The PDK used here is IHP SG13G2 with a modified .lib file: the timing, capacitance and power values were changed, while the .lef, .gds and wire RC files are unchanged. All results below are for the modified .lib, and differ from what the original PDK gives.

$ cat src/rtl/alu_add_sub_pkg.sv
// Shared ALU package for the adder/subtractor slice.
// Holds the default datapath width, the CLA group size, and the
// encoding of the add/subtract select used by the ALU decoder.
package alu_add_sub_pkg;

  // Default operand/result width of the shared ALU datapath.
  localparam int ALU_WIDTH = 32;

  // Bits per carry-lookahead group.
  localparam int CLA_GROUP = 4;

  // Add/subtract select as seen on the 'sub' input.
  typedef enum logic {
    OP_ADD = 1'b0,
    OP_SUB = 1'b1
  } aluOp_e;

endpackage

$ cat src/rtl/alu_add_sub_cla4_block.sv
// 4-bit carry-lookahead slice.
// Produces the 4-bit sum for its group plus the group generate and
// group propagate terms used by the second-level lookahead unit.
// Ports:
//   a_i[3:0], b_i[3:0] : operand bits of this group (b already inverted for subtract)
//   c_i                : carry into bit 0 of the group
//   sum_o[3:0]         : sum bits
//   gen_o              : group generates a carry regardless of c_i
//   prop_o             : group passes c_i through to its carry out
module cla4_block (
  input  logic [3:0] a_i,
  input  logic [3:0] b_i,
  input  logic       c_i,
  output logic [3:0] sum_o,
  output logic       gen_o,
  output logic       prop_o
);

  logic [3:0] bitGen;
  logic [3:0] bitProp;
  logic [3:0] bitCarry;

  // Per-bit generate/propagate, then every internal carry is a flat
  // sum-of-products of those terms so no carry ripples inside the group.
  always_comb begin
    bitGen   = a_i & b_i;
    bitProp  = a_i ^ b_i;
    bitCarry[0] = c_i;
    bitCarry[1] = bitGen[0] | (bitProp[0] & c_i);
    bitCarry[2] = bitGen[1] | (bitProp[1] & bitGen[0]) |
                  (bitProp[1] & bitProp[0] & c_i);
    bitCarry[3] = bitGen[2] | (bitProp[2] & bitGen[1]) |
                  (bitProp[2] & bitProp[1] & bitGen[0]) |
                  (bitProp[2] & bitProp[1] & bitProp[0] & c_i);
    sum_o  = bitProp ^ bitCarry;
    gen_o  = bitGen[3] | (bitProp[3] & bitGen[2]) |
             (bitProp[3] & bitProp[2] & bitGen[1]) |
             (bitProp[3] & bitProp[2] & bitProp[1] & bitGen[0]);
    prop_o = &bitProp;
  end

endmodule

$ cat src/rtl/alu_add_sub.sv
// Two's-complement adder/subtractor for the shared ALU datapath.
// Combinational path: result = a + b (sub=0) or a - b (sub=1), with carry
// out of the MSB and signed positive/negative overflow flags. Built from
// 4-bit CLA slices and a second-level lookahead across the slices.
// Registered path: snapshot of the last enabled result/overflow flags and
// sticky overflow status, all cleared asynchronously by rst.
// Ports:
//   clk, rst              : clock (rising edge), async active-high reset
//   a, b, sub             : operands and add/subtract select
//   en, clr_sticky        : capture enable, synchronous sticky clear
//   result, carry_out     : combinational sum/difference and MSB carry
//   pos_overflow, neg_overflow : combinational signed overflow flags
//   result_q, pos_ovf_q, neg_ovf_q : registered copies (loaded when en=1)
//   pos_ovf_sticky, neg_ovf_sticky : sticky overflow status
module alu_add_sub
  import alu_add_sub_pkg::*;
#(
  parameter int WIDTH = ALU_WIDTH
) (
  input  logic             clk,
  input  logic             rst,
  input  logic [WIDTH-1:0] a,
  input  logic [WIDTH-1:0] b,
  input  logic             sub,
  input  logic             en,
  input  logic             clr_sticky,
  output logic [WIDTH-1:0] result,
  output logic             carry_out,
  output logic             pos_overflow,
  output logic             neg_overflow,
  output logic [WIDTH-1:0] result_q,
  output logic             pos_ovf_q,
  output logic             neg_ovf_q,
  output logic             pos_ovf_sticky,
  output logic             neg_ovf_sticky
);

  localparam int NG  = WIDTH / CLA_GROUP;
  localparam int MSB = WIDTH - 1;

  aluOp_e           op;
  logic [WIDTH-1:0] bEff;
  logic [NG-1:0]    groupGen;
  logic [NG-1:0]    groupProp;
  logic [NG:0]      groupCarry;

  logic [WIDTH-1:0] result_d;
  logic             pos_ovf_d;
  logic             neg_ovf_d;
  logic             pos_sticky_d;
  logic             neg_sticky_d;

  // Carry into group idx, written as the full lookahead expansion:
  // any lower group that generates and whose upper neighbours all
  // propagate, or the carry-in propagated through every lower group.
  function automatic logic lookaheadCarry(input logic [NG-1:0] gen,
                                          input logic [NG-1:0] prop,
                                          input logic          cin,
                                          input int            idx);
    logic carry;
    logic term;
    carry = 1'b0;
    for (int j = 0; j < idx; j++) begin
      term = gen[j];
      for (int k = j + 1; k < idx; k++) begin
        term = term & prop[k];
      end
      carry = carry | term;
    end
    term = cin;
    for (int k = 0; k < idx; k++) begin
      term = term & prop[k];
    end
    return carry | term;
  endfunction

  // Subtraction is a + ~b + 1, with the +1 entering as the carry-in.
  assign op   = aluOp_e'(sub);
  assign bEff = (op == OP_SUB) ? ~b : b;

  assign groupCarry[0] = sub;

  for (genvar g = 0; g < NG; g++) begin : gSlice
    cla4_block uSlice (
      .a_i    (a[CLA_GROUP*g +: CLA_GROUP]),
      .b_i    (bEff[CLA_GROUP*g +: CLA_GROUP]),
      .c_i    (groupCarry[g]),
      .sum_o  (result[CLA_GROUP*g +: CLA_GROUP]),
      .gen_o  (groupGen[g]),
      .prop_o (groupProp[g])
    );
  end

  for (genvar i = 1; i <= NG; i++) begin : gCarry
    assign groupCarry[i] = lookaheadCarry(groupGen, groupProp, sub, i);
  end

  // Overflow only when both effective operands share a sign and the
  // result sign disagrees with it.
  assign carry_out    = groupCarry[NG];
  assign pos_overflow = ~a[MSB] & ~bEff[MSB] &  result[MSB];
  assign neg_overflow =  a[MSB] &  bEff[MSB] & ~result[MSB];

  // Snapshot loads only when enabled; a new overflow setting a sticky
  // flag takes priority over a clear arriving in the same cycle.
  always_comb begin
    result_d     = result_q;
    pos_ovf_d    = pos_ovf_q;
    neg_ovf_d    = neg_ovf_q;
    pos_sticky_d = pos_ovf_sticky;
    neg_sticky_d = neg_ovf_sticky;
    if (en) begin
      result_d  = result;
      pos_ovf_d = pos_overflow;
      neg_ovf_d = neg_overflow;
    end
    if (en && pos_overflow) begin
      pos_sticky_d = 1'b1;
    end else if (clr_sticky) begin
      pos_sticky_d = 1'b0;
    end
    if (en && neg_overflow) begin
      neg_sticky_d = 1'b1;
    end else if (clr_sticky) begin
      neg_sticky_d = 1'b0;
    end
  end

  // Registered status, cleared immediately by reset.
  always_ff @(posedge clk or posedge rst) begin
    if (rst) begin
      result_q       <= '0;
      pos_ovf_q      <= 1'b0;
      neg_ovf_q      <= 1'b0;
      pos_ovf_sticky <= 1'b0;
      neg_ovf_sticky <= 1'b0;
    end else begin
      result_q       <= result_d;
      pos_ovf_q      <= pos_ovf_d;
      neg_ovf_q      <= neg_ovf_d;
      pos_ovf_sticky <= pos_sticky_d;
      neg_ovf_sticky <= neg_sticky_d;
    end
  end

endmodule

$ cat config.mk
export PLATFORM = ihp-sg13g2
export DESIGN_NAME = alu_add_sub
export DESIGN_NICKNAME = d
export VERILOG_FILES = /design/src/rtl/alu_add_sub_pkg.sv /design/src/rtl/alu_add_sub_cla4_block.sv /design/src/rtl/alu_add_sub.sv
export SDC_FILE = /design/constraint.sdc
export NUM_CORES = 1
export LEC_CHECK = 0
export BUFFER_PORTS_ARGS = -buffer_cell sg13g2_buf_4
export CAP_MARGIN = 20
export CORE_AREA = 24 24 143 146
export DETAILED_ROUTE_END_ITERATION = 7
export DIE_AREA = 0 0 167 170
export GPL_ROUTABILITY_DRIVEN = 0
export GPL_TIMING_DRIVEN = 0
export LIB_FILES = /design/modified/sg13g2_stdcell_typ_1p20V_25C.lib
export PLACE_DENSITY_LB_ADDON = 0.12
export SKIP_CTS_REPAIR_TIMING = 1
export SYNTH_ARGS = -nofsm -noshare
export SYNTH_HDL_FRONTEND = slang
export SYNTH_SLANG_ARGS = --single-unit
$ cat constraint.sdc
create_clock -name clk -period 6.5 [get_ports clk]
set_input_delay 0.325 -clock clk [delete_from_list [all_inputs] [get_ports clk]]
set_output_delay 0.325 -clock clk [all_outputs]
set_load 0.01 [all_outputs]
$ cat ihp-sg13g2_excerpts/config.mk
# Excerpt of ihp-sg13g2/config.mk
# The design's config.mk overrides what is set with ?=.
export DONT_USE_CELLS += \
sg13g2_lgcp_1 \
sg13g2_sighold \
sg13g2_slgcp_1 \
sg13g2_dfrbp_2
export CORE_MARGIN ?= 17.5
export PLACE_DENSITY ?= 0.65
export MIN_ROUTING_LAYER    ?= Metal2
export MAX_ROUTING_LAYER    ?= Metal5
$ cat ihp-sg13g2_excerpts/tech.lef
# Excerpt of ihp-sg13g2/lef/sg13g2_tech.lef
LAYER Metal1
  TYPE ROUTING ;
  DIRECTION HORIZONTAL ;
  PITCH 0.42 ;
  WIDTH 0.16 ;
END Metal1
LAYER Metal2
  TYPE ROUTING ;
  DIRECTION VERTICAL ;
  PITCH 0.48 ;
  WIDTH 0.20 ;
END Metal2
LAYER Metal3
  TYPE ROUTING ;
  DIRECTION HORIZONTAL ;
  PITCH 0.42 ;
  WIDTH 0.20 ;
END Metal3
LAYER Metal4
  TYPE ROUTING ;
  DIRECTION VERTICAL ;
  PITCH 0.48 ;
  WIDTH 0.20 ;
END Metal4
LAYER Metal5
  TYPE ROUTING ;
  DIRECTION HORIZONTAL ;
  PITCH 0.42 ;
  WIDTH 0.20 ;
END Metal5
# Excerpt of ihp-sg13g2/lef/sg13g2_stdcell.lef
SITE CoreSite
  CLASS CORE ;
  SIZE 0.48 BY 3.78 ;
END CoreSite
$ cat ihp-sg13g2_excerpts/setRC.tcl
# Excerpt of ihp-sg13g2/setRC.tcl
# kohm/um and pF/um, for estimates until the routed wires are extracted.
set_layer_rc -layer Metal2 -resistance 2.53519E-03 -capacitance 1.69121E-04
set_layer_rc -layer Metal3 -resistance 1.54329E-03 -capacitance 1.82832E-04
set_layer_rc -layer Metal4 -resistance 6.31424E-04 -capacitance 1.66454E-04
set_layer_rc -layer Metal5 -resistance 6.84051E-04 -capacitance 8.57431E-05
set_wire_rc -signal -resistance 2.07259E-03 -capacitance 1.73072E-04
set_wire_rc -clock -resistance 2.48603E-03 -capacitance 1.44812E-04
$ cat ihp-sg13g2_excerpts/modified/cells.lib
/* Modified .lib (not the original IHP SG13G2 values) */
/* Excerpt of the modified library that the flow read. Cells: for some kinds of gate, the type with
   the most total area after synthesis of run 1. It also covers part of the worst setup path after
   layout of run 1. Delay tables are given for some arcs of that path, cut to the rows and columns
   near its slews and loads. Where several tables fit an arc's edges, the slowest sets its delay;
   tables that set no delay on this path are left out. Further tables are examples, with their first
   few index points only. Everything else is left out. */
/* /design/modified/sg13g2_stdcell_typ_1p20V_25C.lib (modified) */
library (sg13g2_stdcell_typ_1p20V_25C) {
  delay_model : table_lookup;
  capacitive_load_unit (1,pf);
  leakage_power_unit : "1pW";
  time_unit : "1ns";
  voltage_unit : "1V";
  nom_voltage : 1.2;
  power_lut_template (POWER_7x7ds1) {
    variable_1 : input_transition_time;
    variable_2 : total_output_net_capacitance;
  }
  lu_table_template (TIMING_DELAY_7x7ds1) {
    variable_1 : input_net_transition;
    variable_2 : total_output_net_capacitance;
  }
  power_lut_template (passive_POWER_7x1ds1) {
    variable_1 : input_transition_time;
  }
  cell (sg13g2_a21oi_1) {
    area : 9.072;
    cell_leakage_power : 114.477;
    pin (Y) {
      direction : "output";
      function : "!((A1*A2)+B1)";
    }
    pin (A1) {
      direction : "input";
      capacitance : 0.00232072;
    }
    pin (A2) {
      direction : "input";
      capacitance : 0.00234811;
    }
    pin (B1) {
      direction : "input";
      capacitance : 0.00221628;
    }
  }
  cell (sg13g2_a221oi_1) {
    area : 14.5152;
    pin (Y) {
      direction : "output";
      function : "!((A1*A2)+(B1*B2)+C1)";
      timing () {
        related_pin : "A1";
        timing_sense : negative_unate;
        timing_type : combinational;
        when : "(A2 * B1 * !B2 * !C1)";
        cell_rise (TIMING_DELAY_7x7ds1) {
          index_1 ("0.0186, 0.0966, 0.174");
          index_2 ("0.001, 0.0234");
          values ( \
            "0.202901, 0.583965", \
            "0.25676, 0.64182", \
            "0.294141, 0.685431" \
          );
        }
      }
    }
    pin (A1) {
      direction : "input";
      capacitance : 0.00228424;
    }
    pin (A2) {
      direction : "input";
      capacitance : 0.0023119;
    }
    pin (B1) {
      direction : "input";
      capacitance : 0.00225189;
    }
    pin (B2) {
      direction : "input";
      capacitance : 0.00232585;
    }
    pin (C1) {
      direction : "input";
      capacitance : 0.00219904;
    }
  }
  cell (sg13g2_and2_1) {
    area : 9.072;
    cell_leakage_power : 149.995;
    pin (X) {
      direction : "output";
      function : "(A*B)";
      timing () {
        related_pin : "A";
        timing_sense : positive_unate;
        timing_type : combinational;
        cell_rise (TIMING_DELAY_7x7ds1) {
          index_1 ("0.0186, 0.0966, 0.174");
          index_2 ("0.001, 0.0234, 0.039");
          values ( \
            "0.117347, 0.239095, 0.316449", \
            "0.174322, 0.297794, 0.375013", \
            "0.211711, 0.336645, 0.414265" \
          );
        }
      }
    }
    pin (A) {
      direction : "input";
      capacitance : 0.00259341;
    }
    pin (B) {
      direction : "input";
      capacitance : 0.00258684;
    }
  }
  cell (sg13g2_buf_1) {
    area : 7.2576;
    cell_leakage_power : 88.2536;
    pin (X) {
      direction : "output";
      function : "A";
    }
    pin (A) {
      direction : "input";
      capacitance : 0.00255763;
    }
  }
  cell (sg13g2_buf_4) {
    area : 14.5152;
    pin (X) {
      direction : "output";
      function : "A";
      timing () {
        related_pin : "A";
        timing_sense : positive_unate;
        timing_type : combinational;
        cell_rise (TIMING_DELAY_7x7ds1) {
          index_1 ("0.0186, 0.0966, 0.174, 0.3294");
          index_2 ("0.001, 0.0936, 0.156");
          values ( \
            "0.0843266, 0.174302, 0.226688", \
            "0.133949, 0.225331, 0.277445", \
            "0.169062, 0.263387, 0.3153", \
            "0.221359, 0.32207, 0.372669" \
          );
        }
      }
    }
    pin (A) {
      direction : "input";
      capacitance : 0.00418343;
    }
  }
  cell (sg13g2_dfrbpq_1) {
    area : 48.9888;
    cell_leakage_power : 500.306;
    pin (Q) {
      direction : "output";
      function : "IQ";
      timing () {
        related_pin : "CLK";
        timing_sense : non_unate;
        timing_type : rising_edge;
        cell_rise (TIMING_DELAY_7x7ds1) {
          index_1 ("0.0186, 0.0966");
          index_2 ("0.001, 0.0234");
          values ( \
            "0.257915, 0.365567", \
            "0.319907, 0.428508" \
          );
        }
      }
    }
    pin (CLK) {
      direction : "input";
      capacitance : 0.00243732;
      internal_power () {
        rise_power (passive_POWER_7x1ds1) {
          index_1 ("0.0186, 0.0966");
          values ( \
            "0.00938978, 0.00906142" \
          );
        }
      }
    }
    pin (D) {
      direction : "input";
      capacitance : 0.00124927;
    }
    pin (RESET_B) {
      direction : "input";
      capacitance : 0.00447626;
    }
    ff (IQ,IQN) {
      clear : "RESET_B'";
      clocked_on : "CLK";
      next_state : "D";
    }
  }
  cell (sg13g2_inv_1) {
    area : 5.4432;
    cell_leakage_power : 46.6224;
    pin (Y) {
      direction : "output";
      function : "!(A)";
      timing () {
        related_pin : "A";
        timing_sense : negative_unate;
        timing_type : combinational;
        cell_rise (TIMING_DELAY_7x7ds1) {
          index_1 ("0.0186, 0.0966");
          index_2 ("0.001, 0.0234, 0.039");
          values ( \
            "0.0341374, 0.140929, 0.212707", \
            "0.0661234, 0.211449, 0.286088" \
          );
        }
      }
    }
    pin (A) {
      direction : "input";
      capacitance : 0.00232263;
    }
  }
  cell (sg13g2_mux2_1) {
    area : 18.144;
    cell_leakage_power : 184.754;
    pin (X) {
      direction : "output";
      function : "(!S*A0)+(S*A1)";
      timing () {
        related_pin : "A0";
        timing_sense : positive_unate;
        timing_type : combinational;
        cell_rise (TIMING_DELAY_7x7ds1) {
          index_1 ("0.0186, 0.0966");
          index_2 ("0.001, 0.0234");
          values ( \
            "0.0925374, 0.175255", \
            "0.134134, 0.217242" \
          );
        }
      }
      internal_power () {
        related_pin : "S";
        rise_power (POWER_7x7ds1) {
          index_1 ("0.0186, 0.0966");
          index_2 ("0.001, 0.0234");
          values ( \
            "0.00889523, 0.00926822", \
            "0.00880572, 0.0091598" \
          );
        }
      }
    }
    pin (A0) {
      direction : "input";
      capacitance : 0.00241908;
    }
    pin (A1) {
      direction : "input";
      capacitance : 0.00250961;
    }
    pin (S) {
      direction : "input";
      capacitance : 0.00439377;
    }
  }
  cell (sg13g2_nand2_1) {
    area : 7.2576;
    cell_leakage_power : 48.7474;
    pin (Y) {
      direction : "output";
      function : "!(A*B)";
    }
    pin (A) {
      direction : "input";
      capacitance : 0.00239532;
    }
    pin (B) {
      direction : "input";
      capacitance : 0.00247184;
    }
  }
  cell (sg13g2_nand2_2) {
    area : 10.8864;
    pin (Y) {
      direction : "output";
      function : "!(A*B)";
      timing () {
        related_pin : "A";
        timing_sense : negative_unate;
        timing_type : combinational;
        cell_fall (TIMING_DELAY_7x7ds1) {
          index_1 ("0.0966, 0.174");
          index_2 ("0.001, 0.0468");
          values ( \
            "0.0841891, 0.293901", \
            "0.104595, 0.356108" \
          );
        }
      }
    }
    pin (A) {
      direction : "input";
      capacitance : 0.00464104;
    }
    pin (B) {
      direction : "input";
      capacitance : 0.0047419;
    }
  }
  cell (sg13g2_nor2_1) {
    area : 7.2576;
    cell_leakage_power : 63.8511;
    pin (Y) {
      direction : "output";
      function : "!(A+B)";
    }
    pin (A) {
      direction : "input";
      capacitance : 0.00291905;
    }
    pin (B) {
      direction : "input";
      capacitance : 0.0028023;
    }
  }
  cell (sg13g2_nor4_2) {
    area : 21.7728;
    pin (Y) {
      direction : "output";
      function : "!(A+B+C+D)";
      timing () {
        related_pin : "B";
        timing_sense : negative_unate;
        timing_type : combinational;
        cell_rise (TIMING_DELAY_7x7ds1) {
          index_1 ("0.0186, 0.0966, 0.174");
          index_2 ("0.001, 0.0468");
          values ( \
            "0.156411, 0.560377", \
            "0.193705, 0.599625", \
            "0.217977, 0.630839" \
          );
        }
      }
    }
    pin (A) {
      direction : "input";
      capacitance : 0.00552852;
    }
    pin (B) {
      direction : "input";
      capacitance : 0.00548847;
    }
    pin (C) {
      direction : "input";
      capacitance : 0.00544518;
    }
    pin (D) {
      direction : "input";
      capacitance : 0.00531261;
    }
  }
  cell (sg13g2_o21ai_1) {
    area : 9.072;
    cell_leakage_power : 112.71;
    pin (Y) {
      direction : "output";
      function : "!((A1+A2)*B1)";
      timing () {
        related_pin : "A1";
        timing_sense : negative_unate;
        timing_type : combinational;
        cell_rise (TIMING_DELAY_7x7ds1) {
          index_1 ("0.0186, 0.0966");
          index_2 ("0.001, 0.0234, 0.039");
          values ( \
            "0.12633, 0.422655, 0.62556", \
            "0.180208, 0.4839, 0.68734" \
          );
        }
      }
    }
    pin (A1) {
      direction : "input";
      capacitance : 0.0034727;
    }
    pin (A2) {
      direction : "input";
      capacitance : 0.00344082;
    }
    pin (B1) {
      direction : "input";
      capacitance : 0.00330592;
    }
  }
  cell (sg13g2_or3_1) {
    area : 12.7008;
    cell_leakage_power : 81.6884;
    pin (X) {
      direction : "output";
      function : "(A+B+C)";
    }
    pin (A) {
      direction : "input";
      capacitance : 0.00259423;
    }
    pin (B) {
      direction : "input";
      capacitance : 0.00252763;
    }
    pin (C) {
      direction : "input";
      capacitance : 0.00240308;
    }
  }
  cell (sg13g2_or4_2) {
    area : 16.3296;
    pin (X) {
      direction : "output";
      function : "(A+B+C+D)";
      timing () {
        related_pin : "C";
        timing_sense : positive_unate;
        timing_type : combinational;
        cell_rise (TIMING_DELAY_7x7ds1) {
          index_1 ("0.3294, 0.6408");
          index_2 ("0.001, 0.0468, 0.078");
          values ( \
            "0.238565, 0.340936, 0.395394", \
            "0.317182, 0.430223, 0.484974" \
          );
        }
      }
    }
    pin (A) {
      direction : "input";
      capacitance : 0.00256792;
    }
    pin (B) {
      direction : "input";
      capacitance : 0.00249513;
    }
    pin (C) {
      direction : "input";
      capacitance : 0.0024635;
    }
    pin (D) {
      direction : "input";
      capacitance : 0.00237806;
    }
  }
  cell (sg13g2_xnor2_1) {
    area : 14.5152;
    cell_leakage_power : 186.976;
    pin (Y) {
      direction : "output";
      function : "!(A^B)";
      timing () {
        related_pin : "A";
        timing_sense : positive_unate;
        timing_type : combinational;
        when : "B";
        cell_rise (TIMING_DELAY_7x7ds1) {
          index_1 ("0.0186, 0.0966");
          index_2 ("0.001, 0.0234");
          values ( \
            "0.0904268, 0.17472", \
            "0.128848, 0.214363" \
          );
        }
      }
      internal_power () {
        related_pin : "B";
        rise_power (POWER_7x7ds1) {
          index_1 ("0.0186, 0.0966, 0.174");
          index_2 ("0.001, 0.0234, 0.039");
          values ( \
            "0.00946605, 0.0094267, 0.00921194", \
            "0.00906479, 0.00925239, 0.0092068", \
            "0.00907143, 0.00926898, 0.00920354" \
          );
        }
      }
    }
    pin (A) {
      direction : "input";
      capacitance : 0.00567801;
    }
    pin (B) {
      direction : "input";
      capacitance : 0.00513919;
    }
  }
}
# results with the modified .lib
# Word level (Yosys, flattened, before mapping)
# Index checks and enable logic that the tools add are counted.
# W data, S select, Z words.
[totals] reg_bits=36 in_bits=69 output_inout_bits=71
[op_classes] n_mux=4 bitwise_logic=288 reduce_logical=12
[op_table] operator="$and A1 B1 Y1" count=152
[op_table] operator="$or A1 B1 Y1" count=108
[op_table] operator="$xor A4 B4 Y4" count=16
[op_table] operator="$and A4 B4 Y4" count=8
[op_table] operator="$mux W32" count=1
[op_table] operator="$not A32 Y32" count=1
[op_table] operator="$reduce_and A4 Y1" count=8
[op_table] operator="$reduce_bool A2 Y1" count=2
[op_table] operator="$mux W1" count=3
[op_table] operator="$not A1 Y1" count=3
[op_table] operator="$logic_and A1 B1 Y1" count=2

# Longest topological paths before layout
# Gate-level depths: netlist of run 1.
[logic_depth] depth_word=27 ltp_mapped=19 ltp_nobuf=16

# Hierarchy
# From an unflattened synthesis of run 1, not the netlist that was laid out.
[unflattened] hier_cells=463 area_unflattened_um2=6508.2
[modules_own_cells] mod="cla4_block" instances=8 cells_each=40 area_per_inst_um2=413.7 seq_area_each_um2=0.0
[modules_own_cells] mod="alu_add_sub" instances=1 cells_each=143 area_per_inst_um2=3198.7 seq_area_each_um2=1763.6

# Worst setup path before layout of run 1
# Ideal clock, no wire load.
[synth_path] kind="input -> output" start="in a[1]" end="out neg_overflow" t_arrival_ps=4466 t_required_ps=6175 slack_ps=1709 cell_stages=18 n_path_buf=2 path_cell_list="buf_8 > a21o_1 > a21oi_1 > nor4_1 > or3_1 > a221oi_1 > or3_2 > a221oi_1 > or3_1 > o21ai_1 > a21o_1 > buf_1 > nand2_2 > a221oi_1 > or4_2 > a21oi_2 > nor4_2 > and3_1"
[synth_via] elab_chain_cells=22 elab_cells_between_ends=33 cone_classes="bitwise (32); reduce/logical (1)"
[synth_lines] item="from (decl)" line="alu_add_sub.sv:22" rtl="input logic [WIDTH-1:0] a,"
[synth_lines] item="$and A4 B4 Y4 / $xor A4 B4 Y4 (equally long branches)" line="alu_add_sub_cla4_block.sv:26, alu_add_sub_cla4_block.sv:27"
[synth_lines] item="$and A1 B1 Y1, on equally long branches" line="alu_add_sub_cla4_block.sv:37, alu_add_sub_cla4_block.sv:38"
[synth_lines] item="$or A1 B1 Y1 / $and A1 B1 Y1 (equally long branches)" line="alu_add_sub_cla4_block.sv:36, alu_add_sub_cla4_block.sv:38"
[synth_lines] item="$or A1 B1 Y1" line="alu_add_sub_cla4_block.sv:37" rtl="(bitProp[3] & bitProp[2] & bitGen[1]) |"
[synth_lines] item="$and A1 B1 Y1 (6 in a row)" line="alu_add_sub.sv:66" rtl="term = term & prop[k];"
[synth_lines] item="$or A1 B1 Y1 (6 in a row)" line="alu_add_sub.sv:68" rtl="carry = carry | term;"
[synth_lines] item="$or A1 B1 Y1 (*)" line="alu_add_sub.sv:74" rtl="return carry | term;"
[synth_lines] item="$and A1 B1 Y1 (*)" line="alu_add_sub_cla4_block.sv:34" rtl="(bitProp[2] & bitProp[1] & bitProp[0] & c_i);"
[synth_lines] item="$or A1 B1 Y1 (*)" line="alu_add_sub_cla4_block.sv:33" rtl="(bitProp[2] & bitProp[1] & bitGen[0]) |"
[synth_lines] item="$xor A4 B4 Y4 (*)" line="alu_add_sub_cla4_block.sv:35" rtl="sum_o = bitProp ^ bitCarry;"
[synth_lines] item="$not A1 Y1 (*)" line="alu_add_sub.sv:102" rtl="assign neg_overflow = a[MSB] & bEff[MSB] & ~result[MSB];"
[synth_lines] item="$and A1 B1 Y1 (*)" line="alu_add_sub.sv:102"
[synth_lines] item="to (decl)" line="alu_add_sub.sv:30" rtl="output logic neg_overflow,"
# Every way passes the cells marked *; elsewhere a longest branch is shown, timed or not.

# Final worst setup path of run 1
[layout_path] start="in sub" end="out result[31]"
[layout_via] elab_chain_cells=22 elab_cells_between_ends=124 cone_classes="mux (1); bitwise (116); reduce/logical (7)"
[layout_lines] item="from (decl)" line="alu_add_sub.sv:24" rtl="input logic sub,"
[layout_lines] item="$mux W32" line="alu_add_sub.sv:79" rtl="assign bEff = (op == OP_SUB) ? ~b : b;"
[layout_lines] item="$xor A4 B4 Y4 / $and A4 B4 Y4 (equally long branches)" line="alu_add_sub_cla4_block.sv:27, alu_add_sub_cla4_block.sv:26"
[layout_lines] item="$and A1 B1 Y1, on equally long branches" line="alu_add_sub_cla4_block.sv:36, alu_add_sub_cla4_block.sv:37, alu_add_sub_cla4_block.sv:38"
[layout_lines] item="$or A1 B1 Y1, or another cell as far along" line="alu_add_sub_cla4_block.sv:36" rtl="gen_o = bitGen[3] | (bitProp[3] & bitGen[2]) |"
[layout_lines] item="$or A1 B1 Y1 / $and A1 B1 Y1 (equally long branches)" line="alu_add_sub_cla4_block.sv:36, alu_add_sub_cla4_block.sv:38"
[layout_lines] item="$or A1 B1 Y1" line="alu_add_sub_cla4_block.sv:37"
[layout_lines] item="$and A1 B1 Y1 (6 in a row)" line="alu_add_sub.sv:66"
[layout_lines] item="$or A1 B1 Y1 (6 in a row)" line="alu_add_sub.sv:68"
[layout_lines] item="$or A1 B1 Y1" line="alu_add_sub.sv:74"
[layout_lines] item="$and A1 B1 Y1" line="alu_add_sub_cla4_block.sv:34"
[layout_lines] item="$or A1 B1 Y1" line="alu_add_sub_cla4_block.sv:33"
[layout_lines] item="$xor A4 B4 Y4 (*)" line="alu_add_sub_cla4_block.sv:35"
[layout_lines] item="to (decl)" line="alu_add_sub.sv:27" rtl="output logic [WIDTH-1:0] result,"
# Marks and branches as above.

# Cells and area after synthesis of run 1, for the excerpt's cell types
[synth_cells_by_type] lib_cell="dfrbpq_1" count=36 area_um2=1763.6
[synth_cells_by_type] lib_cell="xnor2_1" count=62 area_um2=899.9
[synth_cells_by_type] lib_cell="mux2_1" count=33 area_um2=598.8
[synth_cells_by_type] lib_cell="a21oi_1" count=50 area_um2=453.6
[synth_cells_by_type] lib_cell="o21ai_1" count=40 area_um2=362.9
[synth_cells_by_type] lib_cell="nor2_1" count=37 area_um2=268.5
[synth_cells_by_type] lib_cell="nand2_1" count=35 area_um2=254.0
[synth_cells_by_type] lib_cell="buf_1" count=23 area_um2=166.9
[synth_cells_by_type] lib_cell="a221oi_1" count=11 area_um2=159.7
[synth_cells_by_type] lib_cell="inv_1" count=27 area_um2=147.0
[synth_cells_by_type] lib_cell="or3_1" count=11 area_um2=139.7
[synth_cells_by_type] lib_cell="and2_1" count=11 area_um2=99.8
[synth_cells_by_type] lib_cell="nor4_2" count=3 area_um2=65.3
[synth_cells_by_type] lib_cell="buf_4" count=3 area_um2=43.5
[synth_cells_by_type] lib_cell="or4_2" count=1 area_um2=16.3
[synth_cells_by_type] lib_cell="nand2_2" count=1 area_um2=10.9
[synth_cells_by_type] lib_cell="types not in the excerpt (20)" count=197 area_um2=2169.3
[synth_cells_by_type] lib_cell="total" count=581 area_um2=7619.8

# Worst setup path after layout of run 1, arc by arc
# Loads are pin plus wire capacitance. Wire resistance can move a delay away from a plain table lookup.
[layout_path_start] kind="input -> output" input_arrival_ns=0.3250
[layout_path_arcs] lib_cell="buf_4" pins="A to X" edge_in_out="rise to rise" input_wire_delay_ns=0.0001 input_transition_ns=0.0002 output_load_pF=0.0282 arc_delay_ns=0.0986 out_arrival_ns=0.4237
[layout_path_arcs] lib_cell="buf_4" pins="A to X" edge_in_out="rise to rise" input_wire_delay_ns=0.0006 input_transition_ns=0.0509 output_load_pF=0.0128 arc_delay_ns=0.1164 out_arrival_ns=0.5407
[layout_path_arcs] lib_cell="buf_1" pins="A to X" edge_in_out="rise to rise" input_wire_delay_ns=0.0000 input_transition_ns=0.0370 output_load_pF=0.0407 arc_delay_ns=0.2040 out_arrival_ns=0.7447
[layout_path_arcs] lib_cell="buf_4" pins="A to X" edge_in_out="rise to rise" input_wire_delay_ns=0.0006 input_transition_ns=0.2034 output_load_pF=0.0116 arc_delay_ns=0.1899 out_arrival_ns=0.9352
[layout_path_arcs] lib_cell="buf_2" pins="A to X" edge_in_out="rise to rise" input_wire_delay_ns=0.0000 input_transition_ns=0.0448 output_load_pF=0.0483 arc_delay_ns=0.1677 out_arrival_ns=1.1029
[layout_path_arcs] lib_cell="buf_2" pins="A to X" edge_in_out="rise to rise" input_wire_delay_ns=0.0005 input_transition_ns=0.1251 output_load_pF=0.0126 arc_delay_ns=0.1435 out_arrival_ns=1.2470
[layout_path_arcs] lib_cell="buf_1" pins="A to X" edge_in_out="rise to rise" input_wire_delay_ns=0.0001 input_transition_ns=0.0479 output_load_pF=0.0373 arc_delay_ns=0.1981 out_arrival_ns=1.4452
[layout_path_arcs] lib_cell="buf_2" pins="A to X" edge_in_out="rise to rise" input_wire_delay_ns=0.0005 input_transition_ns=0.1870 output_load_pF=0.0213 arc_delay_ns=0.1820 out_arrival_ns=1.6276
[layout_path_arcs] lib_cell="buf_2" pins="A to X" edge_in_out="rise to rise" input_wire_delay_ns=0.0001 input_transition_ns=0.0690 output_load_pF=0.0536 arc_delay_ns=0.1906 out_arrival_ns=1.8183
[layout_path_arcs] lib_cell="a21oi_1" pins="A1 to Y" edge_in_out="rise to fall" input_wire_delay_ns=0.0001 input_transition_ns=0.1378 output_load_pF=0.0045 arc_delay_ns=0.1835 out_arrival_ns=2.0020
[layout_path_arcs] lib_cell="a21oi_1" pins="B1 to Y" edge_in_out="fall to rise" input_wire_delay_ns=0.0000 input_transition_ns=0.1307 output_load_pF=0.0080 arc_delay_ns=0.2383 out_arrival_ns=2.2403
[layout_path_arcs] lib_cell="a221oi_1" pins="A1 to Y" edge_in_out="rise to fall" input_wire_delay_ns=0.0001 input_transition_ns=0.2056 output_load_pF=0.0113 arc_delay_ns=0.3361 out_arrival_ns=2.5765
[layout_path_arcs] lib_cell="or3_1" pins="C to X" edge_in_out="fall to fall" input_wire_delay_ns=0.0002 input_transition_ns=0.2596 output_load_pF=0.0156 arc_delay_ns=0.2952 out_arrival_ns=2.8719
[layout_path_arcs] lib_cell="o21ai_1" pins="A1 to Y" edge_in_out="fall to rise" input_wire_delay_ns=0.0002 input_transition_ns=0.0962 output_load_pF=0.0090 arc_delay_ns=0.2876 out_arrival_ns=3.1597
[layout_path_arcs] lib_cell="a21o_1" pins="A1 to X" edge_in_out="rise to rise" input_wire_delay_ns=0.0001 input_transition_ns=0.2577 output_load_pF=0.0035 arc_delay_ns=0.3236 out_arrival_ns=3.4834
[layout_path_arcs] lib_cell="buf_1" pins="A to X" edge_in_out="rise to rise" input_wire_delay_ns=0.0000 input_transition_ns=0.0688 output_load_pF=0.0088 arc_delay_ns=0.1118 out_arrival_ns=3.5952
[layout_path_arcs] lib_cell="buf_1" pins="A to X" edge_in_out="rise to rise" input_wire_delay_ns=0.0001 input_transition_ns=0.0542 output_load_pF=0.0331 arc_delay_ns=0.1878 out_arrival_ns=3.7831
[layout_path_arcs] lib_cell="nand2_2" pins="A to Y" edge_in_out="rise to fall" input_wire_delay_ns=0.0004 input_transition_ns=0.1673 output_load_pF=0.0196 arc_delay_ns=0.2032 out_arrival_ns=3.9868
[layout_path_arcs] lib_cell="a221oi_1" pins="A1 to Y" edge_in_out="fall to rise" input_wire_delay_ns=0.0002 input_transition_ns=0.1575 output_load_pF=0.0192 arc_delay_ns=0.6032 out_arrival_ns=4.5901
[layout_path_arcs] lib_cell="or4_2" pins="C to X" edge_in_out="rise to rise" input_wire_delay_ns=0.0004 input_transition_ns=0.5658 output_load_pF=0.0212 arc_delay_ns=0.3466 out_arrival_ns=4.9372
[layout_path_arcs] lib_cell="nor2_1" pins="A to Y" edge_in_out="rise to fall" input_wire_delay_ns=0.0004 input_transition_ns=0.0882 output_load_pF=0.0118 arc_delay_ns=0.1206 out_arrival_ns=5.0582
[layout_path_arcs] lib_cell="nor4_2" pins="B to Y" edge_in_out="fall to rise" input_wire_delay_ns=0.0001 input_transition_ns=0.0845 output_load_pF=0.0105 arc_delay_ns=0.2716 out_arrival_ns=5.3299
[layout_path_arcs] lib_cell="buf_2" pins="A to X" edge_in_out="rise to rise" input_wire_delay_ns=0.0001 input_transition_ns=0.2375 output_load_pF=0.0168 arc_delay_ns=0.1877 out_arrival_ns=5.5176
[layout_path_arcs] lib_cell="xnor2_1" pins="A to Y" edge_in_out="rise to rise" input_wire_delay_ns=0.0002 input_transition_ns=0.0615 output_load_pF=0.0054 arc_delay_ns=0.1282 out_arrival_ns=5.6460
[layout_path_arcs] lib_cell="buf_4" pins="A to X" edge_in_out="rise to rise" input_wire_delay_ns=0.0000 input_transition_ns=0.1390 output_load_pF=0.0133 arc_delay_ns=0.1655 out_arrival_ns=5.8115
[layout_capture] t_arrival_ns=5.8117 t_required_ns=6.1750 slack_ns=0.3633

# results with the modified .lib
==> results of run 1 <==
## final timing paths
check	start	to	depth (start not counted)
max in group asynchronous	rst	result_q[1]	4
max reg2reg	result_q[31]	result_q[31]	2
min	clr_sticky	neg_ovf_sticky	3
max	sub	result[31]	25
min in group asynchronous	rst	result_q[9]	2
min reg2reg	result_q[28]	result_q[28]	1
## per-layer routing
| layer | vias up | track usage, % | wire, um |
|---|---|---|---|
| Metal5 | - | 0 | 2 |
| Metal4 | 2 | 0.734 | 1110 |
| Metal3 | 178 | 14.5 | 8840 |
| Metal2 | 2153 | 24.7 | 10500 |
| Metal1 | 2388 | - | - |
## worst max-delay path: cells and delay by family
kind,cells,cell delay (ps)
AND/OR/NAND/NOR,5,1240
XOR/XNOR,1,130
AO/OA/AOI/OAI,6,1970
buffers and inverters,13,2150
## state kept, by name, indices dropped and copies added, names as in the netlist
| name | cells |
|---|---|
| pos_ovf_sticky | 1 |
| result_q | 32 |
| pos_ovf_q | 1 |
| neg_ovf_q | 1 |
| neg_ovf_sticky | 1 |
## cell families (layout without fill, tap and decap cells)
family                 Yosys count  count (layout)  share of synthesized area [%]
AO/OA/AOI/OAI                  133             133                           17.7
XOR/XNOR                        92              92                           17.5
buffers and inverters           60             233                           5.69
flip-flops                      36              36                           23.1
multiplexers                    33              33                           7.86
AND/OR/NAND/NOR                227             227                           28.1
## area by class of cell
cell class	instances	area, um2	share of cell area (%)
timing repair buffer	160	2080	21.1
sequential	36	1760	17.9
inverter	28	154	1.56
multi-input combinational	485	5420	55.0
buffer	32	279	2.83
clock buffer	13	160	1.62
## synth_stat cells (13+ instances only)
| cell | n | share of area [%] |
|---|---|---|
| or2_1 | 13 | 1.5 |
| a22oi_1 | 18 | 2.6 |
| nor2b_1 | 19 | 2.3 |
| xor2_1 | 30 | 5.7 |
| xnor2_1 | 62 | 12 |
| buf_1 | 23 | 2.2 |
| o21ai_1 | 40 | 4.8 |
| nand3_1 | 17 | 2.0 |
| nand2b_1 | 24 | 2.9 |
| mux2_1 | 33 | 7.9 |
| a21o_1 | 13 | 2.2 |
| nand2_1 | 35 | 3.3 |
| dfrbpq_1 | 36 | 23 |
| a21oi_1 | 50 | 6.0 |
| nor3_1 | 20 | 2.4 |
| inv_1 | 27 | 1.9 |
| nor2_1 | 37 | 3.5 |
## power groups by stage
stage / clock network, mW / logic [mW] / registers (mW)
final: 0.134 / 0.488 / 0.347
after detailed placement: 0 / 0.489 / 0.351
after CTS: 0.137 / 0.491 / 0.348
after global placement: 0 / 0.471 / 0.349
after global routing: 0.147 / 0.526 / 0.353
after floorplan: 0 / 0.208 / 0.357
==> results.tsv, run 1 <==
stage	metric	value	unit
setup_path	Worst setup SP type	primary input	
routing	drt total wl	20400	um
setup_path	Top cell by count, worst path	buf_2	
floorplanning	row count	31	
routing	Vias	4721	
finish	ratio of cells with drive above 1 in the final layout	20.8	%
floorplanning	core area	13900	um2
timing	unrepaired setup endpoints after global routing	no	
power	Clk pwr share	13.9	%
floorplanning	tapcell count	0	
synthesis	Mapped Area	7620	um2
setup_path	crit-path max cell delay	600	ps
synthesis	Seq cells post-synth	36	
place	post-DP HPWL	17200	um
cts	TritonCTS clock tree	done	
synthesis	yosys warns	1	
synthesis	Mapped Cells	581	
setup_path	reg-to-reg slack, setup	5510	ps
finish	commonest non-fill, non-tap cell in the layout	buf_4	
power	total power	969	uW
timing	Pins Over Slew Limit	0	
finish	fillers	715	
power	Int Power	689	uW
timing	fmax	0.163	GHz
synthesis	sequential-to-total area share from yosys stat	23.1	%
power	VDD IR max	1.31	mV
power	Power Dens Cells	98.3	nW/um2
timing	Rel. slew slack	77.4	%
cts	Worst-path clk slew	50	ps
timing	max-fanout violation count	0	
setup_path	CP endpoint kind	primary output	
cts	Max Root-Sink Buffers	2	
place	Inst Count DP	738	
finish	post-route insts no fill	754	
floorplanning	DIE WIDTH	167	um
floorplanning	Die Ht	170	um
routing	Pre-antenna DRT Iters	4	
cts	Worst-Skew Late Latency	280	ps
finish	Util after Layout	71.0	%
finish	final instance area	9860	um2
floorplanning	Die ar.	28400	um2
power	P_leak	234	nW
power	Switching Power	280	uW
setup_path	Req. time, crit path	6170	ps
timing	Tcrit/Tclk final	94.4	%
global_route	GRT Total Usage	9.65	%
global_route	GR Overflow Total	0	
setup_path	crit-path max FO	8	
status	status	finished, final reports clean	
power	sw frac	28.9	%
synthesis	syn_area_per_cell	13.1	um2
timing	Final WS setup	363	ps
routing	remaining antenna violation count	0	
place	worst slack, placed	-152	ps
global_route	initial antenna violation count	0	
finish	area delta synth->final	29.4	%
setup_path	critical path type	in2out	
setup_path	CP Data Arrival Time	5810	ps
cts	Root Driver	buf_4	
run	# Max-Cap Violations	0	
cts	clk sinks	36	
timing	Final Critical Period	6140	ps
timing	TNS Setup	0	ps
global_route	largest net degree at the start of global routing	9	
power	Logic pwr share	50.3	%
synthesis	Post-synth top flop	dfrbpq_1	
routing	Starting DRT DRC Count	312	
setup_path	CP max stage cell	a221oi_1	
timing	Slew @ Worst Pin	566	ps
synthesis	Post-Syn Nets	650	
routing	Routed WL per cell	27.1	um
cts	H-Tree Depth	3	
timing	Setup Viol. Count Final	0	
finish	Nets	821	
routing	Remaining DRCs	0	
global_route	vias in the first global route	4589	
min_path	Hold/Removal Path Class	in2reg	
global_route	global-route wire length before repair	31500	um
floorplanning	Starting Density	54.9	%
power	sequential power share	35.8	%
place	dpl cell area	9670	um2
cts	cts bufs inserted	9	
place	Port Buffers	126	
timing	Min Hold Slack	370	ps
synthesis	Yosys cell types	36	
floorplanning	I/O pin count	140	
timing	post-route clock skew	0	ps
timing	final-report hold violation count	0	
routing	Vias/cell	6.26	
finish	diode count	0	
finish	highest-count cells in the layout ignoring fill and taps	buf_4, xnor2_1, buf_1, a21oi_1, o21ai_1	
(Power assumes the default switching activity.)
==> run 2: changes to the inputs <==
- PLACE_DENSITY: unset -> 0.87
- PLACE_DENSITY_LB_ADDON: 0.12 -> unset
# results with the modified .lib
==> results.tsv, run 2 (same netlist as run 1, synthesis figures left out) <==
stage	metric	value	unit	change
timing	fmax	0.164	GHz	was 0.163 GHz
setup_path	CP max stage cell	a221oi_1		unchanged
timing	max-fanout violation count	0		unchanged
place	worst slack, placed	-189	ps	was -152 ps
finish	Biggest register	result_q		unchanged
timing	final-report hold violation count	0		unchanged
run	# Max-Cap Violations	0		unchanged
cts	Worst-Skew Late Latency	290	ps	was 280 ps
floorplanning	Starting Density	54.9	%	unchanged
finish	Nets	825		was 821
setup_path	Worst setup SP type	primary input		unchanged
cts	TritonCTS clock tree	done		unchanged
min_path	Worst Min Path Start	clr_sticky		unchanged
finish	ratio of cells with drive above 1 in the final layout	20.6	%	was 20.8%
setup_path	Req. time, crit path	6170	ps	about the same
routing	Vias	4904		was 4721
setup_path	CP Data Arrival Time	5770	ps	was 5810 ps
setup_path	crit-path max cell delay	540	ps	was 600 ps
routing	remaining antenna violation count	0		unchanged
cts	cts bufs inserted	9		unchanged
routing	drt total wl	21700	um	was 20400 um
routing	Starting DRT DRC Count	348		was 312
global_route	GR Overflow Total	0		unchanged
timing	Pins Over Slew Limit	0		unchanged
floorplanning	DIE WIDTH	167	um	unchanged
timing	Setup Viol. Count Final	0		unchanged
global_route	GRT Total Usage	10.1	%	was 9.65%
global_route	vias in the first global route	4677		was 4589
place	post-DP HPWL	18200	um	was 17200 um
floorplanning	tapcell count	0		unchanged
timing	Final Critical Period	6100	ps	was 6140 ps
setup_path	crit-path max FO	8		unchanged
place	Port Buffers	126		unchanged
routing	Routed WL per cell	28.6	um	was 27.1 um
timing	Rel. slew slack	80.7	%	was 77.4%
cts	Worst-path clk slew	50	ps	about the same
setup_path	cell class contributing the biggest share of worst-path delay	buffers and inverters		unchanged
timing	post-route clock skew	0	ps	unchanged
routing	Vias/cell	6.47		was 6.26
timing	TNS Setup	0	ps	unchanged
finish	highest-count cells in the layout ignoring fill and taps	buf_4, buf_1, xnor2_1, a21oi_1, o21ai_1		was buf_4, xnor2_1, buf_1, a21oi_1, o21ai_1
finish	max reg flops	32		unchanged
setup_path	CP startpoint	sub		unchanged
timing	Slew @ Worst Pin	484	ps	was 566 ps
routing	Pre-antenna DRT Iters	5		was 4
global_route	initial antenna violation count	0		unchanged
setup_path	worst reg2reg path startpoint	result_q[31]		unchanged
floorplanning	row count	31		unchanged
routing	Remaining DRCs	0		unchanged
setup_path	cell chain of the critical path	buf_4, buf_4, buf_1, buf_4, buf_2, buf_2, buf_1, buf_2, buf_2, a21oi_1, a21oi_1, a221oi_1, or3_1, o21ai_1, a21o_1, buf_1, buf_1, nand2_2, a221oi_1, or4_2, nor2_1, nor4_2, and3_1, buf_4		
floorplanning	Die ar.	28400	um2	unchanged
power	Power Dens Cells	98.8	nW/um2	was 98.3 nW/um2
cts	H-Tree Depth	3		unchanged
power	P_leak	237	nW	was 234 nW
power	VDD IR max	1.25	mV	was 1.31 mV
finish	commonest non-fill, non-tap cell in the layout	buf_4		unchanged
finish	diode count	0		unchanged
floorplanning	Die Ht	170	um	unchanged
finish	area delta synth->final	29.8	%	was 29.4%
min_path	Hold/Removal Path Class	in2reg		unchanged
floorplanning	core area	13900	um2	unchanged
cts	Root Driver	buf_4		unchanged
setup_path	CP endpoint kind	primary output		unchanged
setup_path	critical path type	in2out		unchanged
setup_path	crit path buf inv count	12		was 13
global_route	largest net degree at the start of global routing	9		unchanged
cts	Max Root-Sink Buffers	2		unchanged
timing	Final WS setup	405	ps	was 363 ps
floorplanning	I/O pin count	140		unchanged
status	status	finished, final reports clean		unchanged
cts	clk sinks	36		unchanged
timing	Tcrit/Tclk final	93.8	%	was 94.4%
global_route	global-route wire length before repair	33000	um	was 31500 um
[run 2: changes by cell type in the layout (fill, tap and decap cells not counted)]
| cell | before | now |
|---|---|---|
| buf_1 | 58 | 63 |
| buf_2 | 8 | 7 |
[run 2: power by group]
part | switching [mW] | internal (mW) | total, mW
logic | 0.205 | 0.290 | 0.495
clock network | 0.0576 | 0.0752 | 0.133
registers | 0.0243 | 0.324 | 0.348
total | 0.287 | 0.689 | 0.977
[run 2: per-stage QoR]
stage	hold slack [ps]	cell area, um2	instances	power, mW	util, %
floorplan	500	7620	581	0.566	-
global placement	477	9450	707	0.821	68.0
detailed placement	479	9680	739	0.846	69.7
CTS	351	9840	752	0.983	70.8
global route	333	9890	758	1.03	71.2
finish	366	9890	758	0.977	71.2
[run 2: worst paths after layout]
kind,to,slack [ps],cells after the start
min in group asynchronous,result_q[6],640,3
worst min-delay path,neg_ovf_sticky,370,3
max in group asynchronous,result_q[8],5240,5
worst min register to register,result_q[4],500,1
worst max-delay path,neg_overflow,400,24
worst max register to register,result_q[31],5490,2
[run 2: final cells by class]
class,instances,area [um2]
Fill cell,689,4000
Sequential cell,36,1760
Buffer,32,279
Multi-Input combinational cell,485,5420
Timing Repair Buffer,164,2110
Inverter,28,154
Clock buffer,13,160
[run 2: metal layers]
metal / part of all wire [%] / wire length [um] / GRT usage, % / vias to the layer above
Metal5: 0.23 / 49 / 0 / -
Metal1: - / - / - / 2409
Metal4: 6.6 / 1430 / 0.383 / 7
Metal2: 54 / 11700 / 28.3 / 2238
Metal3: 39 / 8510 / 13.8 / 250
[run 2: tightest hold or removal path, stage by stage]
cell     delay (ps)
buf_4            80
nor2b_1          50
a21o_1          150
==> run 3: changes to the inputs <==
- PLACE_DENSITY: 0.87 -> 0.93
# results with the modified .lib
==> results.tsv, run 3 (same netlist as run 1, synthesis figures left out) <==
stage	metric	value	unit	change
floorplanning	tapcell count	0		unchanged
power	Clk pwr share	14.0	%	was 13.6%
run	# Max-Cap Violations	0		unchanged
power	P_leak	239	nW	was 237 nW
routing	Vias	4840		was 4904
global_route	GR Overflow Total	0		unchanged
cts	Worst-Skew Late Latency	280	ps	was 290 ps
timing	Tcrit/Tclk final	92.9	%	was 93.8%
setup_path	worst reg2reg path startpoint	result_q[31]		unchanged
routing	Metal4 WL	1380	um	was 1430 um
setup_path	CP Data Arrival Time	5710	ps	was 5770 ps
routing	top sig layer	Metal5		unchanged
global_route	initial antenna violation count	0		unchanged
cts	TritonCTS clock tree	done		unchanged
global_route	largest net degree at the start of global routing	9		unchanged
setup_path	critical path type	in2out		unchanged
status	status	finished, final reports clean		unchanged
min_path	worst hold stages	3		unchanged
power	sequential power share	35.6	%	was 35.7%
setup_path	Critical R2R Capture	result_q[31]		unchanged
floorplanning	DIE WIDTH	167	um	unchanged
routing	Routed WL per cell	28.2	um	was 28.6 um
global_route	GRT Total Usage	9.92	%	was 10.1%
place	post-DP HPWL	17900	um	was 18200 um
timing	Final WS setup	462	ps	was 405 ps
cts	Root Driver	buf_4		unchanged
finish	ratio of cells with drive above 1 in the final layout	21.1	%	was 20.6%
setup_path	Req. time, crit path	6170	ps	about the same
floorplanning	core area	13900	um2	unchanged
timing	Final Critical Period	6040	ps	was 6100 ps
setup_path	r2r worst-path depth	2		unchanged
place	Port Buffers	126		unchanged
cts	Max Root-Sink Buffers	2		unchanged
setup_path	reg-to-reg slack, setup	5520	ps	was 5490 ps
finish	area delta synth->final	30.1	%	was 29.8%
power	Switching Power	288	uW	was 287 uW
routing	drt total wl	21400	um	was 21700 um
floorplanning	Die ar.	28400	um2	unchanged
timing	final-report hold violation count	0		unchanged
place	dpl cell area	9670	um2	was 9680 um2
min_path	hold worst-path end	neg_ovf_sticky		unchanged
finish	highest-count cells in the layout ignoring fill and taps	buf_4, buf_1, xnor2_1, a21oi_1, o21ai_1		unchanged
routing	Remaining DRCs	0		unchanged
global_route	vias in the first global route	4608		was 4677
finish	Nets	826		was 825
finish	Biggest register	result_q		unchanged
cts	clk sinks	36		unchanged
setup_path	Worst setup SP type	primary input		unchanged
timing	Min Hold Slack	375	ps	was 366 ps
routing	DRT Metal2 WL	11200	um	was 11700 um
routing	DR WL Metal3	8820	um	was 8510 um
finish	post-route insts no fill	759		was 758
timing	max-fanout violation count	0		unchanged
routing	Pre-antenna DRT Iters	5		unchanged
routing	Starting DRT DRC Count	431		was 348
power	VDD IR max	1.17	mV	was 1.25 mV
setup_path	CP endpoint kind	primary output		unchanged
cts	Worst-path clk slew	50	ps	about the same
floorplanning	I/O pin count	140		unchanged
finish	commonest non-fill, non-tap cell in the layout	buf_4		unchanged
power	Int Power	691	uW	was 689 uW
finish	final instance area	9920	um2	was 9890 um2
floorplanning	row count	31		unchanged
routing	remaining antenna violation count	0		unchanged
cts	cts bufs inserted	9		unchanged
power	Logic pwr share	50.5	%	was 50.7%
finish	max reg flops	32		unchanged
place	worst slack, placed	78.3	ps	was -189 ps
min_path	Hold/Removal Path Class	in2reg		unchanged
place	Inst Count DP	738		was 739
timing	Slew @ Worst Pin	511	ps	was 484 ps
timing	Setup Viol. Count Final	0		unchanged
routing	Vias/cell	6.38		was 6.47
floorplanning	Die Ht	170	um	unchanged
timing	TNS Setup	0	ps	unchanged
global_route	global-route wire length before repair	32300	um	was 33000 um
min_path	Worst Min Path Start	clr_sticky		unchanged
timing	Rel. slew slack	79.6	%	was 80.7%
setup_path	crit-path max FO	8		unchanged
power	sw frac	29.5	%	was 29.4%
cts	H-Tree Depth	3		unchanged
timing	post-route clock skew	0	ps	unchanged
floorplanning	Starting Density	54.9	%	unchanged
timing	Pins Over Slew Limit	0		unchanged
power	Power Dens Cells	98.8	nW/um2	about the same
finish	diode count	0		unchanged
timing	fmax	0.166	GHz	was 0.164 GHz
==> run 3: changes by cell type in the layout (fill, tap and decap cells not counted) <==
cell / previous run / this run
buf_2: 7 / 9
a21oi_1: 50 / 49
a21oi_2: 1 / 2
buf_1: 63 / 62
nor4_1: 6 / 5
nor4_2: 3 / 4
==> run 3: how the worst max path moves through the flow <==
stage / start / endpoint / cells past startpoint
finish: sub / result[31] / 26
global route: sub / result[31] / 26
CTS: sub / neg_overflow / 24
detailed placement: sub / neg_overflow / 24
global placement: b[0] / neg_overflow / 18
floorplan: a[1] / neg_overflow / 18
==> run 3: layer usage <==
metal,GRT usage (%),vias to the layer above
Metal4,0.223,2
Metal1,-,2414
Metal5,0,-
Metal2,27.0,2192
Metal3,14.1,232
==> run 3: metrics by stage <==
step | utilization [%] | power, mW
4_1_cts | 70.8 | 0.981
2_1_floorplan | - | 0.566
3_5_place_dp | 69.6 | 0.844
6_report | 71.4 | 0.979
3_3_place_gp | 68.0 | 0.819
5_1_grt | 71.4 | 1.03
==> run 3: critical path, stage by stage <==
cell and delay [ps]:
buf_4 100, buf_4 120, buf_1 200, buf_4 190, buf_1 220, buf_2 170, buf_1 240, buf_2 190
buf_2 190, xor2_1 180, o21ai_1 240, a221oi_1 270, or3_1 280, o21ai_1 270, a21o_1 320, buf_1 110
buf_1 200, nand2_2 210, a221oi_1 490, or4_2 290, nor2_1 110, nor4_2 220, buf_2 190, buf_2 120
xnor2_1 120, buf_4 170
==> run 3: power groups by stage <==
stage / clock network [mW] / registers, mW / logic, mW
floorplan: 0 / 0.357 / 0.208
global placement: 0 / 0.349 / 0.469
detailed placement: 0 / 0.352 / 0.492
CTS: 0.138 / 0.349 / 0.494
global route: 0.146 / 0.354 / 0.532
finish: 0.137 / 0.348 / 0.494
==> run 3: area by class of cell <==
| cell class | count | area [um2] |
|---|---|---|
| buffer | 32 | 279 |
| clock buffer | 13 | 160 |
| fill | 664 | 3980 |
| inverter | 28 | 154 |
| multi-input combinational | 485 | 5440 |
| sequential | 36 | 1760 |
| timing repair buffer | 165 | 2120 |
